[config.mk]
export PLATFORM = asap7
export DESIGN_NAME = key_event
export DESIGN_NICKNAME = d
export VERILOG_FILES = /design/src/rtl/key_event.sv
export SDC_FILE = /design/constraint.sdc
export NUM_CORES = 1
export LEC_CHECK = 0
export BUFFER_PORTS_ARGS = -buffer_cell BUFx4_ASAP7_75t_R
export CORE_MARGIN = 2
export CORE_UTILIZATION = 66
export CORNER = TC
export DETAILED_ROUTE_END_ITERATION = 16
export MAX_ROUTING_LAYER = M5
export PLACE_DENSITY = 0.87
export SKIP_LAST_GASP = 1
export SYNTH_ARGS = -nofsm -noshare
export SYNTH_HDL_FRONTEND = slang
export SYNTH_SLANG_ARGS = --single-unit
export TNS_END_PERCENT = 30
[constraint.sdc]
# times in ps, capacitances in fF
create_clock -name i_sys_clk -period 585 [get_ports i_sys_clk]
set_input_delay 117 -clock i_sys_clk [delete_from_list [all_inputs] [get_ports i_sys_clk]]
set_output_delay 117 -clock i_sys_clk [all_outputs]
set_load 1 [all_outputs]
[src/rtl/key_event.sv]
// Classifies a debounced, synchronised key level into single-cycle event pulses:
// press, release, short click, double click, long press and auto-repeat.
module key_event #(
    parameter int CLK_FRE    = 50,
    parameter int KEY_ACTIVE = 1,
    parameter int LONG_MS    = 1000,
    parameter int DCLICK_MS  = 300,
    parameter int REPEAT_MS  = 200
) (
    input  logic i_sys_clk,
    input  logic i_rst_n,
    input  logic i_key_sync,
    output logic o_press,
    output logic o_release,
    output logic o_short,
    output logic o_double,
    output logic o_long,
    output logic o_repeat,
    output logic o_held
);

    localparam int TICK_CYC = CLK_FRE * 1000;
    localparam int PW       = (TICK_CYC > 1) ? $clog2(TICK_CYC) : 1;

    localparam logic [PW-1:0] PRE_LAST    = PW'(TICK_CYC - 1);
    localparam logic [15:0]   LONG_LAST   = 16'(LONG_MS - 1);
    localparam logic [15:0]   DCLICK_LAST = 16'(DCLICK_MS - 1);
    localparam logic [15:0]   REPEAT_LAST = 16'(REPEAT_MS - 1);
    localparam logic          ACT_LVL     = (KEY_ACTIVE != 0);

    typedef enum logic [2:0] {
        ST_IDLE   = 3'd0,
        ST_PRESS1 = 3'd1,
        ST_WAIT2  = 3'd2,
        ST_PRESS2 = 3'd3,
        ST_LONG   = 3'd4
    } state_t;

    state_t        state;
    state_t        state_nxt;
    logic          key_now;
    logic          key_d;
    logic          pe;
    logic          ne;
    logic [PW-1:0] prescaler;
    logic [15:0]   ms_cnt;
    logic          tick;
    logic          long_hit;
    logic          dclick_hit;
    logic          repeat_hit;
    logic          timer_clr;
    logic          short_nxt;
    logic          double_nxt;
    logic          long_nxt;
    logic          repeat_nxt;

    assign key_now = (i_key_sync == ACT_LVL);
    assign pe      = key_now & ~key_d;
    assign ne      = ~key_now & key_d;
    assign o_held  = key_d;

    // A *_hit is true in the cycle whose edge makes ms_cnt reach the threshold,
    // so the timeout lands exactly N ms of cycles after the timer was cleared.
    assign tick       = (prescaler == PRE_LAST);
    assign long_hit   = tick && (ms_cnt == LONG_LAST);
    assign dclick_hit = tick && (ms_cnt == DCLICK_LAST);
    assign repeat_hit = tick && (ms_cnt == REPEAT_LAST);

    always_ff @(posedge i_sys_clk) begin
        if (!i_rst_n) begin
            state <= ST_IDLE;
        end else begin
            state <= state_nxt;
        end
    end

    // Key edges take priority over timeouts in every state.
    always_comb begin
        state_nxt = state;
        timer_clr = 1'b0;
        case (state)
            ST_IDLE: begin
                if (pe) state_nxt = ST_PRESS1;
            end
            ST_PRESS1: begin
                if (ne)            state_nxt = ST_WAIT2;
                else if (long_hit) state_nxt = ST_LONG;
            end
            ST_WAIT2: begin
                if (pe)              state_nxt = ST_PRESS2;
                else if (dclick_hit) state_nxt = ST_IDLE;
            end
            ST_PRESS2: begin
                if (ne)            state_nxt = ST_IDLE;
                else if (long_hit) state_nxt = ST_LONG;
            end
            ST_LONG: begin
                if (ne)              state_nxt = ST_IDLE;
                else if (repeat_hit) timer_clr = 1'b1;
            end
            default: state_nxt = ST_IDLE;
        endcase
        if (state_nxt != state) timer_clr = 1'b1;
    end

    always_comb begin
        short_nxt  = 1'b0;
        double_nxt = 1'b0;
        long_nxt   = 1'b0;
        repeat_nxt = 1'b0;
        case (state)
            ST_PRESS1: long_nxt   = ~ne & long_hit;
            ST_WAIT2:  short_nxt  = ~pe & dclick_hit;
            ST_PRESS2: begin
                double_nxt = ne;
                long_nxt   = ~ne & long_hit;
            end
            ST_LONG:   repeat_nxt = ~ne & repeat_hit;
            default: ;
        endcase
    end

    always_ff @(posedge i_sys_clk) begin
        if (!i_rst_n) begin
            key_d     <= 1'b0;
            o_press   <= 1'b0;
            o_release <= 1'b0;
            o_short   <= 1'b0;
            o_double  <= 1'b0;
            o_long    <= 1'b0;
            o_repeat  <= 1'b0;
        end else begin
            key_d     <= key_now;
            o_press   <= pe;
            o_release <= ne;
            o_short   <= short_nxt;
            o_double  <= double_nxt;
            o_long    <= long_nxt;
            o_repeat  <= repeat_nxt;
        end
    end

    // ms_cnt saturates so a long idle period never wraps back into a threshold.
    always_ff @(posedge i_sys_clk) begin
        if (!i_rst_n) begin
            prescaler <= '0;
            ms_cnt    <= '0;
        end else if (timer_clr) begin
            prescaler <= '0;
            ms_cnt    <= '0;
        end else if (tick) begin
            prescaler <= '0;
            if (ms_cnt != 16'hFFFF) ms_cnt <= ms_cnt + 16'd1;
        end else begin
            prescaler <= prescaler + 1'b1;
        end
    end

endmodule
; ---- After elaboration in Yosys (flattened, before gate mapping)
; Index checks and enable logic that the tools add are counted.
[op_classes]
shift = 0
eq_ne = 10
n_bitwise = 10
div_mod_pow = 0
order_cmp = 0
muxes = 12
n_addsub = 2
mul = 0
n_reduce_logical = 12
[op_table]
columns = op, count
row1 = adder 16 x 1 -> 16 bit (second input constant), 2
row2 = 2-to-1 mux 3 bit, 7
row3 = equality test 16 x 10 -> 1 bit (second input constant), 1
row4 = equality test 16 bit (second input constant), 1
row5 = equality test 16 x 8 -> 1 bit (second input constant), 1
row6 = equality test 16 x 9 -> 1 bit (second input constant), 1
row7 = != test 16 bit (second input constant), 1
row8 = one-hot mux 3 bit (5 select lines), 1
row9 = AND reduction 2 bit, 5
row10 = equality test 3 x 2 -> 1 bit (second input constant), 2
row11 = bitwise AND 1 bit, 5
row12 = inverter 1 bit, 5
row13 = 2-to-1 mux 1 bit, 4
row14 = OR reduction 2 bit, 2
row15 = equality test 3 x 1 -> 1 bit (second input constant), 1
row16 = equality test 3 bit (second input constant), 1
row17 = logical AND 1 bit, 3
row18 = logical NOT 3 bit, 1
row19 = != test 3 bit, 1
row20 = OR reduction 3 bit, 1
[totals]
inputBits = 3
latchBits = 0
wordCells = 56
rom_bits = 0
mem_bits_rw = 0
mem_count = 0
register_bits = 42
output_inout_bits = 7

; ---- Depth between registers and ports, before layout
; Gate-level depths: netlist of the first run.
[logic_depth]
ltp_word = 8
ltp_mapped = 8
ltp_nobuf = 6

; ---- Least setup slack after synthesis of the first run
; OpenSTA, ideal clock, no wires.
[synth_path]
kind = reg2reg
startpoint = register prescaler[0]
endpoint = register prescaler[15]
period_less_slack_ps = 337.6
setup_ps = 14.4
arrival_ps = 323.2
required_ps = 570.6
n_path_buf = 1
path_slack_ps = 247.4
path_stages_with_launch = 8
path_cell_list = DFFHQNx1 OR4x1 BUFx6f OR3x1 OR5x1 OR3x1 XOR2x2 AND2x4
[synth_via]
elab_chain_cells = 8
word_cells_on_any_way = 17
cone_classes = add/sub (1) / eq/ne (2) / mux (10) / reduce/logical (4)
[synth_lines]
columns = item, line
row1 = "start, declared", 45  ; logic [PW-1:0] prescaler;
row2 = "start signal, assigned", 155  ; prescaler <= prescaler + 1'b1;
row3 = equality test 16 bit, 64  ; assign tick = (prescaler == PRE_LAST);
row4 = "logical AND 1 bit, on equally long branches", "65, 66"
row5 = "2-to-1 mux 3 bit, on equally long branches", "87, 95, 91"
row6 = "2-to-1 mux 3 bit, on equally long branches", "94, 86, 90"
row7 = one-hot mux 3 bit (5 select lines), 81  ; case (state)
row8 = != test 3 bit, 103  ; if (state_nxt != state) timer_clr = 1'b1;
row9 = 2-to-1 mux 1 bit, 103
row10 = OR reduction 3 bit (no source line), -
; Several ways; a longest one is shown, not always the timed one.
; A chain may end at the register's enable or synchronous reset.

; ---- Final worst setup path of the first run
[layout_path]
startpoint = register prescaler[2]
endpoint = register prescaler[15]
; Same word-level chain as after synthesis.

==> results_dict.tcl, run 1 <==
set metrics [dict create \
    num_rows 25 \
    wl_m4_um 31 \
    synth_cells 247 \
    finalHoldWorstSlack_ps 60.9 \
    gp_congestion 0.631 \
    synth.top_cell.area_share_pct 38.5 \
    io_buffers 9 \
    drc_errors 0 \
    cts_sinks 42 \
    setup_violations 0 \
    critical_path_class "reg2reg" \
    cp.arrival_ps 419 \
    fp.dieW_um 10.9 \
    worstSetupEndpointType "flop" \
    grt_use_total_pct 6.83 \
    dieHeight_um 10.9 \
    tightest_slew_ps 84.3 \
    cts_resized 0 \
    grt_pass1_vias 1975 \
    drive_gt1_share_pct 26.7 \
    synth_area_sq_um 31.8 \
    pwr_density_cell_mw_per_mm2 4890 \
    synth_warnings 1 \
    startpoint_type "flop" \
    grt_start_max_net_pins 17 \
    irDropWorstVdd_mv 1.25 \
    period_minus_slack_ps 372 \
    yosysTopAreaCell "DFFHQNx1" \
    htreeDepth 2 \
    via_per_inst 7.05 \
    cts_buffers 5 \
    m2Wirelength_um 200 \
    grt_pass1_wl_um 841 \
    clock.fmax_mhz 2690 \
    maxCapViolations 0 \
    diodes 0 \
    clock_skew_ps 7.13 \
    slew_violations 0 \
    status "complete, no violations" \
    top_level_ports 10 \
    core_sq_um 46.3 \
    clk_latency_ps 58 \
    route.m3.wl_um 266 \
    areaGrowthSynthToFinish_pct 9.13 \
    cts.clk_slew.worst_paths_ps 44 \
    hold_viol_final 0 \
    hp-class "reg2reg" \
    avgSynthCellArea_sq_um 0.129 \
    wl_per_cell_um 1.67 \
    cp.required_ps 631 \
    hold_buffers 0 \
    initial_core_util_pct 68.6 \
    multi_input_area_sq_um 17.4 \
    final_nets 257 \
    syn_nets 250 \
    rsz0062_at_grt "false" \
    grt_overflow 0 \
    period_share_pct 63.6 \
    synth_seq_cells 42 \
    p_leak_nw 32.2 \
    fp.dieArea_sq_um 120 \
    n_fill_cell 221 \
    tns_ps 0 \
    tritoncts "built" \
    synth_area_leaders "DFFHQNx1, AND4x1, AND3x1, XNOR2x2, AND2x2" \
    dp.final_hpwl_um 375 \
    cts_setup_buffers 0 \
    seq_area_sq_um 12.2 \
    root_buffer "BUFx2" \
    clockBufferDepth 2 \
    ys_seq_area_share_pct 38.5 \
    worstPathMaxFanout 10 \
    yosysUniqueCellTypes 27 \
    maxSlewHeadroom_pct 73.7 \
    first_iter_violations 53 \
    dr.pass1.iters 3 \
    wirelength_um 509 \
    final_antenna_net_count 0 \
    vias 2151 \
]
-- cell usage in the layout, fill, tap and decap left out, types with 9 or more instances in the layout --
cell type  count
NAND2x1        9
OR4x1         11
AND2x2        17
AND4x1        22
XNOR2x2       11
AND3x1        24
OR3x1         14
INVx1         30
DFFHQNx1      42
BUFx4          9
-- flip-flops by register name, indices dropped and copies added, names as in the netlist --
signal and flops:
o_short 1, o_release 1, ms_cnt 16, o_repeat 1, prescaler 16, o_press 1
o_double 1, o_long 1, state 3, o_held 1
-- per-stage QoR --
step	instance area [sq um]	worst slack [ps]	util [%]	std cells	total power, mW
after floorplan	31.8	247	-	247	0.0990
after global placement	33.4	221	72.1	297	0.100
after detailed placement	33.4	218	72.1	297	0.100
after global routing	34.7	207	74.9	305	0.172
after CTS	34.7	216	74.9	305	0.169
final	34.7	213	74.9	305	0.169
-- cell families after synthesis --
family / count (synthesis) / synth area share (%)
compound gates: 22 / 8.12
xor+xnor: 16 / 8.08
buf+inv: 39 / 6.61
flops: 42 / 38.5
simple gates: 128 / 38.6
-- worst paths after layout --
| check | start | endpoint | slack, ps | cells after the start |
|---|---|---|---|---|
| hold reg to reg | o_held$_SDFF_PN0_ | o_press$_SDFF_PN0_ | 61 | 1 |
| hold / removal | o_held$_SDFF_PN0_ | o_press$_SDFF_PN0_ | 61 | 1 |
| setup / recovery | prescaler[2]$_SDFF_PP0_ | prescaler[15]$_SDFF_PP0_ | 213 | 6 |
| setup reg to reg | prescaler[2]$_SDFF_PP0_ | prescaler[15]$_SDFF_PP0_ | 213 | 6 |
-- critical path, stage by stage, from the launching register on --
cell and delay, ps:
DFFHQNx1 70, OR4x1 73, OR3x1 56, OR5x1 65
OR3x1 39, XOR2x2 37, AND2x4 18
-- Yosys cell counts --
library cell,count
AND2x2,17
AND2x4,1
AND3x1,24
AND4x1,22
AND5x1,6
AO211x2,1
AO21x1,2
AOI21x1,4
BUFx2,4
BUFx3,4
BUFx6f,1
DFFHQNx1,42
INVx1,30
NAND2x1,9
NAND3x1,1
NOR2x1,8
NOR3x1,2
OA211x2,2
OA21x2,5
OA22x2,1
OAI21x1,7
OR2x2,8
OR3x1,14
OR4x1,11
OR5x1,5
XNOR2x2,11
XOR2x2,5
-- area by class of cell --
type / count / area share [%]
multi-input combinational: 166 / 50.3
inverter: 30 / 3.78
tap: 50 / 4.21
clock buffer: 7 / 3.57
timing repair buffer: 9 / 2.65
sequential: 42 / 35.3
clock inverter: 1 / 0.210
-- power by group --
group | internal, mW | total [mW] | switching, mW
sequential | 0.0852 | 0.0866 | 0.00132
combinational | 0.00419 | 0.00969 | 0.00548
clock | 0.0432 | 0.0732 | 0.0300
total | 0.133 | 0.169 | 0.0368
-- metal layers --
layer  GRT usage [%]  part of all wire [%]  up-vias
M7                 -                     0        -
M6                 -                     0        0
M5              2.07                   2.2        0
M4              1.35                   6.1       12
M3              10.8                    52      107
M2              11.2                    39     1151
M1                 -                     -      881
Power figures use the tool's default switching activity.
==> run 2: changes to the inputs <==
--- a/config.mk
+++ b/config.mk
@@ -7,11 +7,11 @@
 export LEC_CHECK = 0
 export BUFFER_PORTS_ARGS = -buffer_cell BUFx4_ASAP7_75t_R
 export CORE_MARGIN = 2
-export CORE_UTILIZATION = 66
+export CORE_UTILIZATION = 55
 export CORNER = TC
 export DETAILED_ROUTE_END_ITERATION = 16
 export MAX_ROUTING_LAYER = M5
-export PLACE_DENSITY = 0.87
+export PLACE_DENSITY = 0.77
 export SKIP_LAST_GASP = 1
 export SYNTH_ARGS = -nofsm -noshare
 export SYNTH_HDL_FRONTEND = slang
==> constraint.sdc (replaced) <==
# times in ps, capacitances in fF
create_clock -name i_sys_clk -period 340 [get_ports i_sys_clk]
set_input_delay 68 -clock i_sys_clk [delete_from_list [all_inputs] [get_ports i_sys_clk]]
set_output_delay 68 -clock i_sys_clk [all_outputs]
set_load 1 [all_outputs]
==> results_dict.tcl, run 2 (synthesis results as in run 1) <==
set metrics [dict create \
    status "complete, no violations" \
    mostFrequentLayoutCells "DFFHQNx1, INVx1, AND3x1" \
    root_buffer "BUFx2" \
    areaGrowthSynthToFinish_pct 15.6 \
    place_area_sq_um 35.2 \
    cp.arrival_ps 373 \
    path_cells "OR4x1 > BUFx3 > NOR3x1 > OA211x2 > AND5x1 > XNOR2x2 > AND4x1" \
    irDropWorstVdd_mv 2.89 \
    slowest_delay_ps 61 \
    fp.dieW_um 11.6 \
    pwr_density_cell_mw_per_mm2 7950 \
    drc_errors 0 \
    period_share_pct 97.2 \
    final_antenna_net_count 0 \
    period_minus_slack_ps 331 \
    p_leak_nw 36.7 \
    grt_use_total_pct 6.44 \
    grt_pass1_wl_um 899 \
    hold_viol_final 0 \
    startpoint_type "flop" \
    rsz0062_at_grt "false" \
    cts_sinks 42 \
    top_level_ports 10 \
    reg2reg_from "prescaler[3]$_SDFF_PP0_" \
    num_rows 27 \
    p_sw_mw 0.0628 \
    final_nets 279 \
    htreeDepth 2 \
    gp_congestion 0.620 \
    slew_violations 0 \
    cts_buffers 5 \
    vias 2171 \
    hold_start "i_key_sync" \
    cts.clk_slew.worst_paths_ps 43 \
    clock_skew_ps 6.82 \
    critical_path_class "reg2reg" \
    clk_latency_ps 57 \
    cp.required_ps 383 \
    cts_resized 0 \
    io_buffers 9 \
    grt_pass1_vias 2067 \
    wirelength_um 524 \
    fp.dieArea_sq_um 135 \
    diodes 0 \
    tns_ps 0 \
    wl_per_cell_um 1.58 \
    initial_core_util_pct 58.1 \
    clkPwrFrac_pct 42.9 \
    tightest_slew_ps 66.1 \
    drive_gt1_share_pct 32.5 \
    core_sq_um 54.7 \
    dr.pass1.iters 4 \
    clock.fmax_mhz 3020 \
    crit_start "prescaler[3]$_SDFF_PP0_" \
    maxSlewHeadroom_pct 79.4 \
    power_frac_comb_pct 6.3 \
    first_iter_violations 65 \
    swShare_pct 21.5 \
    grt_start_max_net_pins 17 \
    n_fill_cell 282 \
    cp_slowest_cell "DFFHQNx1" \
    maxCapViolations 0 \
    tritoncts "built" \
    clockBufferDepth 2 \
    worstSetupEndpointType "flop" \
    dieHeight_um 11.6 \
    final_common_cell "DFFHQNx1" \
    reg_top3 "ms_cnt: 16 flops, prescaler: 16 flops, state: 3 flops" \
    via_per_inst 6.56 \
    design_area_sq_um 36.7 \
    intPower_mw 0.229 \
    setup_violations 0 \
    dp.final_hpwl_um 391 \
    worstPathMaxFanout 12 \
    grt_overflow 0 \
    pwr-share-seq_pct 50.8 \
    hp-class "in2reg" \
]
==> run 2: cell count changes in the layout (fill, tap and decap cells not counted) <==
cell | previous run | this run
BUFx3 | 0 | 22
==> run 2: layout make-up <==
cell class	instances	area, sq um	area share (%)
Multi-Input combinational cell	166	17.4	47.5
Tap cell	54	1.57	4.29
Clock buffer	7	1.24	3.38
Inverter	30	1.31	3.57
Timing Repair Buffer	31	2.84	7.74
Sequential cell	42	12.2	33.4
Clock inverter	1	0.0729	0.199
==> run 2: repair_timing <==
| item | 4_1_cts | 5_1_grt |
|---|---|---|
| hold buffers | 0 | 0 |
| setup endpoints to repair | 0 | 1 |
| setup buffers | 0 | 2 |
==> run 2: power groups by stage <==
stage / Sequential (mW) / Clock [mW] / Combinational (mW)
3_3_place_gp: 0.155 / 0 / 0.0181
5_1_grt: 0.148 / 0.131 / 0.0192
6_report: 0.148 / 0.125 / 0.0183
3_5_place_dp: 0.155 / 0 / 0.0181
4_1_cts: 0.148 / 0.127 / 0.0182
2_1_floorplan: 0.155 / 0 / 0.0154
==> run 2: per-layer routing <==
layer	routed length [um]	up-vias	share of wire (%)	track usage [%]
M7	0	-	0	-
M2	223	1153	43	11.2
M6	0	0	0	-
M5	8	0	1.5	1.33
M4	36	9	6.9	1.70
M3	255	84	49	9.73
M1	-	925	-	-
==> run 2: per-stage QoR <==
| step | worst slack (ps) | cells | utilization [%] | hold slack (ps) | total power, mW |
|---|---|---|---|---|---|
| after floorplan | 2.43 | 247 | - | 64.0 | 0.170 |
| after CTS | 7.55 | 329 | 66.8 | 31.6 | 0.293 |
| final | 9.37 | 331 | 67.1 | 33.7 | 0.292 |
| after detailed placement | 14.9 | 321 | 64.4 | 67.0 | 0.173 |
| after global routing | 0.874 | 331 | 67.1 | 30.7 | 0.299 |
| after global placement | 18.9 | 321 | 64.4 | 65.5 | 0.173 |
==> run 2: final timing paths <==
check / slack, ps / to / cells after the start
worst min register to register: 64 / o_press$_SDFF_PN0_ / 1
worst min-delay path: 34 / o_press$_SDFF_PN0_ / 2
worst max register to register: 9 / ms_cnt[7]$_SDFFE_PP0P_ / 7
worst max-delay path: 9 / ms_cnt[7]$_SDFFE_PP0P_ / 7
==> run 2: critical path: cells and delay by family, from the launching register on <==
| kind | cells | cell delay (ps) |
|---|---|---|
| AO/OA/AOI/OAI | 1 | 47 |
| XOR/XNOR | 1 | 25 |
| buffers and inverters | 1 | 33 |
| flip-flops | 1 | 61 |
| AND/OR/NAND/NOR | 4 | 148 |
==> run 3: changes to the inputs <==
--- a/config.mk
+++ b/config.mk
@@ -5,10 +5,12 @@
 export SDC_FILE = /design/constraint.sdc
 export NUM_CORES = 1
 export LEC_CHECK = 0
+export ABC_AREA = 0
 export BUFFER_PORTS_ARGS = -buffer_cell BUFx4_ASAP7_75t_R
 export CORE_MARGIN = 2
 export CORE_UTILIZATION = 55
 export CORNER = TC
+export CTS_CLUSTER_DIAMETER = 30
 export DETAILED_ROUTE_END_ITERATION = 16
 export MAX_ROUTING_LAYER = M5
 export PLACE_DENSITY = 0.77
==> constraint.sdc (replaced) <==
# times in ps, capacitances in fF
create_clock -name i_sys_clk -period 340 [get_ports i_sys_clk]
set_input_delay 51 -clock i_sys_clk [delete_from_list [all_inputs] [get_ports i_sys_clk]]
set_output_delay 51 -clock i_sys_clk [all_outputs]
set_load 1 [all_outputs]
==> results_dict.tcl, run 3 (synthesis results as in run 1) <==
set metrics [dict create \
    status "complete, no violations" \
    finish.utilization_pct 66.6 \
    whs_endpoint "o_press$_SDFF_PN0_" \
    core_sq_um 54.7 \
    setup_violations 0 \
    htreeDepth 2 \
    n_fill_cell 282 \
    power.total_mw 0.264 \
    maxSlewHeadroom_pct 79.9 \
    cp.required_ps 383 \
    intPower_mw 0.203 \
    wirelength_um 518 \
    slowest_delay_ps 63 \
    tritoncts "built" \
    reg_top3 "ms_cnt: 16 flops, prescaler: 16 flops, state: 3 flops" \
    dp.final_hpwl_um 391 \
    first_iter_violations 58 \
    rrSetupSlack_ps 12 \
    cts_sinks 42 \
    areaGrowthSynthToFinish_pct 14.7 \
    clk_latency_ps 57 \
    cp.arrival_ps 371 \
    busiest_layer "M2" \
    fp.dieW_um 11.6 \
    final_nets 280 \
    cts.clk_slew.worst_paths_ps 42 \
    p_leak_nw 36.3 \
    num_rows 27 \
    pwr-share-seq_pct 56.1 \
    rsz0062_at_grt "false" \
    wl_per_cell_um 1.56 \
    initial_core_util_pct 58.1 \
    diodes 0 \
    gp_congestion 0.617 \
    critPathBufInv 1 \
    clock_skew_ps 6.61 \
    dieHeight_um 11.6 \
    m4_usage_pct 1.64 \
    hold_buffers 0 \
    maxCapViolations 0 \
    r2r-end "ms_cnt[7]$_SDFFE_PP0P_" \
    worstPathMaxFanout 12 \
    grt_start_max_net_pins 17 \
    slew_violations 0 \
    reg2reg_from "prescaler[3]$_SDFF_PP0_" \
    fp.dieArea_sq_um 135 \
    cts_resized 0 \
    dr.pass1.iters 4 \
    grtUsagem2_pct 10.8 \
    critical_path_class "reg2reg" \
    final_common_cell "DFFHQNx1" \
    grt_use_total_pct 6.21 \
    tightest_slew_ps 64.3 \
    grt_overflow 0 \
    clockBufferDepth 2 \
    pwr_density_cell_mw_per_mm2 7250 \
    cp_slowest_cell "DFFHQNx1" \
    holdPathStages 2 \
    vias 2254 \
    root_buffer "BUFx2" \
    drive_gt1_share_pct 32.7 \
    cts_buffers 5 \
    hp-class "in2reg" \
    swShare_pct 23.2 \
    top_level_ports 10 \
    irDropWorstVdd_mv 2.18 \
    critPathTopFamily "simple AND/OR/NAND/NOR gates" \
    via_per_inst 6.79 \
    reg2regPathDepth 7 \
    path_cells "OR4x1 > BUFx3 > NOR3x1 > OA211x2 > AND5x1 > XNOR2x2 > AND4x1" \
    io_buffers 9 \
    power_frac_comb_pct 6.9 \
    hold_start "i_key_sync" \
    period_share_pct 96.6 \
    startpoint_type "flop" \
    grt_pass1_wl_um 868 \
    worstSetupEndpointType "flop" \
    p_sw_mw 0.0613 \
    tns_ps 0 \
    period_minus_slack_ps 328 \
    grt_util_m3_pct 9.40 \
    drc_errors 0 \
    final_antenna_net_count 0 \
    grt_pass1_vias 2019 \
    clock.fmax_mhz 3050 \
    hold_viol_final 0 \
    clkPwrFrac_pct 37.0 \
    mostFrequentLayoutCells "DFFHQNx1, INVx1, AND3x1" \
]
## run 3: power by group through the flow
stage	logic [mW]	clock network [mW]	registers (mW)
final	0.0182	0.0977	0.148
after global routing	0.0192	0.103	0.148
after CTS	0.0182	0.0981	0.148
after detailed placement	0.0182	0	0.155
after global placement	0.0182	0	0.155
after floorplan	0.0154	0	0.155
## run 3: what timing repair did
| action | 4_1_cts | 5_1_grt |
|---|---|---|
| endpoints found under the setup margin | 0 | 1 |
| hold endpoints to repair | 0 | 0 |
| setup buffers | 0 | 3 |
## run 3: final cells by class
class	count	area (sq um)	share of cell area, %
Clock inverter	1	0.0729	0.200
Multi-Input combinational cell	166	17.4	47.8
Clock buffer	7	0.875	2.40
Timing Repair Buffer	32	2.93	8.04
Tap cell	54	1.57	4.32
Sequential cell	42	12.2	33.6
Inverter	30	1.31	3.60
## run 3: how the worst max path moves through the flow
stage                     cells past startpoint                       end               startpoint
after floorplan                               7  prescaler[15]$_SDFF_PP0_  prescaler[0]$_SDFF_PP0_
after global placement                        7    ms_cnt[7]$_SDFFE_PP0P_  prescaler[3]$_SDFF_PP0_
after detailed placement                      7    ms_cnt[7]$_SDFFE_PP0P_  prescaler[3]$_SDFF_PP0_
after CTS                                     7    ms_cnt[7]$_SDFFE_PP0P_  prescaler[3]$_SDFF_PP0_
after global routing                          7    ms_cnt[7]$_SDFFE_PP0P_  prescaler[3]$_SDFF_PP0_
final                                         7    ms_cnt[7]$_SDFFE_PP0P_  prescaler[3]$_SDFF_PP0_
## run 3: layer usage
metal	vias to the layer above	routed length [um]	part of all wire, %
M7	-	0	0
M6	0	0	0
M5	0	6	1.2
M4	7	39	7.5
M3	106	248	48
M2	1214	223	43
M1	927	-	-
## run 3: through the flow
step | hold WS, ps | instances | setup WS [ps] | cell area [sq um]
3_3_place_gp | 65.5 | 321 | 18.2 | 35.2
3_5_place_dp | 67.5 | 321 | 15.5 | 35.2
6_report | 17.2 | 332 | 11.6 | 36.4
2_1_floorplan | 53.6 | 247 | 2.43 | 31.8
5_1_grt | 13.7 | 332 | 2.24 | 36.4
4_1_cts | 16.5 | 329 | 10.3 | 36.2
